`src/rtl/ss_sched.sv`:
```
// ---------------------------------------------------------------------------
// ss_sched -- shared single-shot scheduler
//
// Several device controllers share one tick-driven down-counter. A requester
// is chosen round-robin and given a timed shot of the duration it asked for.
// Shots never overlap.
//
// Optional feature macro: SS_SCHED_GAP_EN
//   When defined, every completed or aborted shot is followed by a guard
//   interval of GAP ticks. busy stays high and gnt stays low during it.
//   When undefined, RUN returns straight to IDLE and GAP is ignored.
//
// Parameters
//   N    number of requesters (2..8)
//   W    duration / counter width in bits
//   GAP  guard interval in ticks (only used with SS_SCHED_GAP_EN)
//
// Ports
//   clk        system clock, single domain
//   rst        synchronous, active-high reset
//   tick       timebase strobe, one clk wide; the counter moves only on tick
//   req[N]     level request per requester, held until its done
//   dur[N*W]   per-requester duration in ticks, slice i = dur[i*W +: W]
//   abort      cancels the shot in progress (ignored outside RUN)
//   gnt[N]     one-hot grant, high for the whole shot
//   done[N]    one-hot, one clk, final cycle of a completed shot
//   sel        index of the current / last grantee
//   busy       high in any state other than IDLE
//   dbg_state  raw FSM state (0 IDLE, 1 RUN, 2 GAP)
//   dbg_ctr    raw shot / guard counter
//
// Handshake: req is a level. Once a requester is picked in IDLE, its dur
// slice is captured and the shot runs to completion or abort, whatever req
// does afterwards. A shot is complete in the cycle where done is high. A
// requester that still holds req after its done can compete again from the
// following IDLE cycle.
// ---------------------------------------------------------------------------
module ss_sched #(
  parameter int N   = 4,
  parameter int W   = 8,
  parameter int GAP = 2,
  localparam int SW = (N > 1) ? $clog2(N) : 1
) (
  input  logic           clk,
  input  logic           rst,
  input  logic           tick,
  input  logic [N-1:0]   req,
  input  logic [N*W-1:0] dur,
  input  logic           abort,
  output logic [N-1:0]   gnt,
  output logic [N-1:0]   done,
  output logic [SW-1:0]  sel,
  output logic           busy,
  output logic [1:0]     dbg_state,
  output logic [W-1:0]   dbg_ctr
);

  localparam logic [1:0] ST_IDLE = 2'd0;
  localparam logic [1:0] ST_RUN  = 2'd1;
`ifdef SS_SCHED_GAP_EN
  localparam logic [1:0] ST_GAP  = 2'd2;
  localparam logic [W-1:0] GAP_W = W'(GAP);
`endif

  logic [1:0]    r_state;
  logic [W-1:0]  r_ctr;
  logic [SW-1:0] r_last;
  logic [SW-1:0] r_sel;

  logic [W-1:0]  w_dur [N];
  logic [SW-1:0] w_pick;
  logic          w_found;
  logic [N-1:0]  w_sel_oh;
  logic          w_run;
  logic          w_ctr_zero;

`ifndef SS_SCHED_GAP_EN
  // GAP has no effect in this build; referenced only to keep it visible.
  logic w_unused_gap;
  assign w_unused_gap = ^GAP;
`endif

  // Unpack the flat duration bus into one slice per requester.
  always_comb begin
    for (int i = 0; i < N; i++) begin
      w_dur[i] = dur[i*W +: W];
    end
  end

  // Round-robin pick: first set request searching last+1, last+2, ... mod N.
  // The last requester in the search order is the one granted last time, so
  // it only wins again when nobody else is asking.
  always_comb begin
    w_pick  = '0;
    w_found = 1'b0;
    for (int k = 1; k <= N; k++) begin
      if (!w_found && req[(int'(r_last) + k) % N]) begin
        w_found = 1'b1;
        w_pick  = SW'((int'(r_last) + k) % N);
      end
    end
  end

  assign w_run      = (r_state == ST_RUN);
  assign w_ctr_zero = (r_ctr == '0);
  assign w_sel_oh   = N'(1) << r_sel;

  // Outputs are decoded from registered state only. done uses ctr == 0, so a
  // zero-length shot produces gnt and done in the same single cycle.
  assign gnt       = w_run ? w_sel_oh : '0;
  assign done      = (w_run && w_ctr_zero) ? w_sel_oh : '0;
  assign busy      = (r_state != ST_IDLE);
  assign sel       = r_sel;
  assign dbg_state = r_state;
  assign dbg_ctr   = r_ctr;

  always_ff @(posedge clk) begin
    if (rst) begin
      r_state <= ST_IDLE;
      r_ctr   <= '0;
      r_last  <= SW'(N - 1);   // requester 0 is first in the search order
      r_sel   <= '0;
    end else begin
      case (r_state)
        ST_IDLE: begin
          if (w_found) begin
            // Duration captured once here; later changes to dur are ignored.
            r_ctr   <= w_dur[w_pick];
            r_sel   <= w_pick;
            r_last  <= w_pick;
            r_state <= ST_RUN;
          end
        end

        ST_RUN: begin
          // Completion is checked before abort and before tick: an abort on
          // the terminal cycle still completes, and a tick at zero never
          // underflows the counter.
          if (w_ctr_zero) begin
`ifdef SS_SCHED_GAP_EN
            r_ctr   <= GAP_W;
            r_state <= ST_GAP;
`else
            r_state <= ST_IDLE;
`endif
          end else if (abort) begin
            // r_last already holds the aborted index, so rotation moves on.
`ifdef SS_SCHED_GAP_EN
            r_ctr   <= GAP_W;
            r_state <= ST_GAP;
`else
            r_ctr   <= '0;
            r_state <= ST_IDLE;
`endif
          end else if (tick) begin
            r_ctr <= r_ctr - 1'b1;
          end
        end

`ifdef SS_SCHED_GAP_EN
        ST_GAP: begin
          if (w_ctr_zero) begin
            r_state <= ST_IDLE;
          end else if (tick) begin
            r_ctr <= r_ctr - 1'b1;
          end
        end
`endif

        default: begin
          r_state <= ST_IDLE;
          r_ctr   <= '0;
        end
      endcase
    end
  end

endmodule

```
`config.mk`:
```
export PLATFORM = asap7
export DESIGN_NAME = ss_sched
export DESIGN_NICKNAME = d
export VERILOG_FILES = /design/src/rtl/ss_sched.sv
export SDC_FILE = /design/constraint.sdc
export NUM_CORES = 1
export LEC_CHECK = 0
export ABC_CLOCK_PERIOD_IN_PS = 825
export BUFFER_PORTS_ARGS = -buffer_cell BUFx2_ASAP7_75t_R
export CAP_MARGIN = 20
export CORE_ASPECT_RATIO = 1.25
export CORE_UTILIZATION = 40
export CORNER = WC
export DETAILED_ROUTE_END_ITERATION = 16
export GPL_ROUTABILITY_DRIVEN = 0
export HOLD_SLACK_MARGIN = 2.0
export PLACE_DENSITY = 0.72
export SLEW_MARGIN = 20
export SYNTH_ARGS = -nofsm -noshare
export SYNTH_HDL_FRONTEND = slang
export SYNTH_SLANG_ARGS = --single-unit
```
`constraint.sdc`:
```
# times in ps, capacitances in fF
create_clock -name clk -period 825 [get_ports clk]
set_clock_uncertainty 5 [all_clocks]
set_input_delay 0 -clock clk [delete_from_list [all_inputs] [get_ports clk]]
set_output_delay 0 -clock clk [all_outputs]
set_load 5 [all_outputs]
```
==> impl_metrics.py <==
metrics = {
    "clock_network": {
        "cts_max_path_buffers": 2,
        "post-cts-setup-buffers": 0,
        "cts_buffers": 3,
        "cts_tree": "built",
        "clock_latency_ps": 61,
        "cts.reportedPaths.clkPinSlew_ps": 37,
        "htree_levels": 1,
        "clkSinkCount": 13,
        "clock-root-buffer": "BUFx2",
    },
    "timing": {
        "setup_tns_ps": 0,
        "period_share_pct": 57.81,
        "setup_viol": 0,
        "fmax_mhz": 2097,
        "timing.final.hold_violations": 0,
        "period_needed_ps": 476.9,
        "slew_violations": 0,
        "relSlewSlack_pct": 41.96,
        "rsz0062_at_grt": "no",
        "tightest_slew_ps": 185.7,
    },
    "yosys": {
        "yosysTopAreaCellShare_pct": 20.65,
        "ys.flop_type": "DFFHQNx1",
        "synth-seq-cells": 13,
        "yosysTopAreaCell": "DFFHQNx1",
        "yosysSeqAreaShare_pct": 20.65,
        "ys_types": 29,
        "synth_nets": 205,
        "ys_top_cells_by_area": "DFFHQNx1, OA21x2, AND3x1",
        "netlist_area_sq_um": 18.36,
        "avgSynthCellArea_sq_um": 0.1112,
        "synthCells": 165,
        "yosysWarnings": 1,
        "async_flop_share_pct": 0,
    },
    "detailed_routing": {
        "drtIter0Drc": 24,
        "via_count": 1661,
        "wl_m4_um": 44,
        "vias_per_cell": 6.040,
        "wl_per_cell_um": 1.502,
        "drt-total-wl_um": 413,
        "wirelength_m2_um": 156,
        "drtAntennaViolNets": 0,
        "route.m3.wl_um": 188,
        "drcViolationCount": 0,
        "dr.pass1.iters": 3,
    },
    "setup_path": {
        "crit_path_cell_trace": "AND2x4 -> AOI22x1 -> NAND2x2 -> AO221x1 -> OA211x2 -> OA21x2",
        "arrival_ps": 530,
        "slowest_delay_ps": 106,
        "worst_setup_path_start_kind": "flop",
        "worst-r2r-cell-count": 6,
        "crit_type": "flop to flop",
        "cp.required_ps": 878,
        "endpoint_kind": "flop",
        "crit_path_top_delay_cell": "DFFHQNx1",
        "cp_max_fo": 18,
    },
    "cells_and_area": {
        "final_net_count": 262,
        "final_cell_mix": "BUFx2, AND3x1, OA21x2, AO21x1, INVx1",
        "drive_gt1_share_pct": 50.23,
        "multi_input_area_sq_um": 12.50,
        "syn_to_final_growth_pct": 28.75,
        "diodes": 0,
        "seq_area_sq_um": 3.791,
        "final_common_cell": "BUFx2",
        "postLayoutCellArea_sq_um": 23.63,
        "n_fill_cell": 267,
    },
    "floorplan": {
        "rows": 27,
        "die_y_um": 9.574,
        "die_x_um": 8.059,
        "design.die.area_sq_um": 77.16,
        "io_pins": 61,
        "start_util_pct": 42.01,
        "core_area_sq_um": 43.70,
    },
    "placed_design": {
        "place_area_sq_um": 23.05,
        "dp_hpwl_um": 349.3,
        "portBuffers": 59,
    },
    "hold_path": {
        "hold_path_class": "primary input to flop",
        "hold_depth": 4,
    },
    "pwr": {
        "power.leakage_nw": 267.0,
        "irDropWorstVdd_v": 0.0005481,
        "power_density_nw_per_um2": 2890,
    },
    "global_route": {
        "grt_max_degree": 19,
        "grt.overflow.total": 0,
        "grt_pass1_wl_um": 681,
        "grt_pass1_vias": 1613,
        "gr-usage-all-layers_pct": 6.670,
    },
    "status": {
        "status": "completed",
    },
    "job": {
        "drv_cap": 0,
    },
}
==> per-layer routing <==
metal	part of all wire [%]	track usage, %
M2	38	13.55
M3	46	12.92
M4	11	3.190
M5	5.6	2.990
M6	0	0
M7	0	0
==> stage by stage <==
stage	cells	setup WS [ps]	total power [mW]	utilization (%)	hold slack, ps
finish	275	348.1	0.06831	54.09	9.735
global route	275	326.1	0.07096	54.09	7.734
global placement	267	358.3	0.05991	52.75	21.94
CTS	275	347.3	0.06864	54.09	8.911
detailed placement	267	354.3	0.06025	52.75	22.41
floorplan	165	419.1	0.05458	-	-13.68
==> area by class of cell <==
type / instances / area share (%)
Clock buffer: 4 / 1.234
Inverter: 19 / 3.578
Multi-Input combinational cell: 121 / 52.87
Sequential cell: 13 / 16.04
Tap cell: 54 / 6.663
Tie cell: 1 / 0.1851
Timing Repair Buffer: 63 / 19.43
==> repair_timing <==
item / CTS / global route
hold buffers: 4 / 0
endpoints found under the hold margin: 3 / 0
resized for setup: 0 / 0
==> worst paths after layout <==
| path | end | startpoint | slack, ps |
|---|---|---|---|
| worst min-delay path | dbg_ctr[0]$_SDFFE_PP0P_ | abort | 10 |
| worst max-delay path | dbg_ctr[2]$_SDFFE_PP0P_ | r_last[0]$_SDFFE_PP1P_ | 348 |
| worst min register to register | r_last[0]$_SDFFE_PP1P_ | r_last[0]$_SDFFE_PP1P_ | 118 |
| worst max register to register | dbg_ctr[2]$_SDFFE_PP0P_ | r_last[0]$_SDFFE_PP1P_ | 348 |
==> critical path: cells and delay by family, from the launching register on <==
kind / cells / cell delay [ps]
and+or+nand+nor: 2 / 121
DFF: 1 / 106
AOI/OAI and AO/OA: 4 / 239
==> synth_stat cells (all sizes together) (4+ instances only) <==
| cell | n |
|---|---|
| OR3 | 4 |
| OA211 | 9 |
| OA21 | 22 |
| NOR2 | 4 |
| AND3 | 22 |
| AO21 | 19 |
| NAND2 | 10 |
| INV | 19 |
| DFFHQN | 13 |
| AO221 | 9 |
| AND2 | 5 |
| BUF | 11 |
==> cells by family after synthesis <==
logic type / after synthesis / synth area share [%]
other: 1 / 0.2383
buffers and inverters: 30 / 11.04
and+or+nand+nor: 51 / 25.97
xor gates and xnor gates: 2 / 1.747
DFF: 13 / 20.65
AOI/OAI and AO/OA: 68 / 40.35
==> state kept, by name (all words and copies together), names as in the netlist <==
name	flops
dbg_ctr	8
dbg_state	1
r_last	2
sel	2
==> power breakdown <==
part | internal (mW) | switching [mW] | total, mW
Combinational | 0.0193 | 0.0193 | 0.0388
Sequential | 0.0182 | 0.00290 | 0.0211
Clock | 0.00382 | 0.00460 | 0.00843
Note: power is estimated with default switching activity, not from simulation.
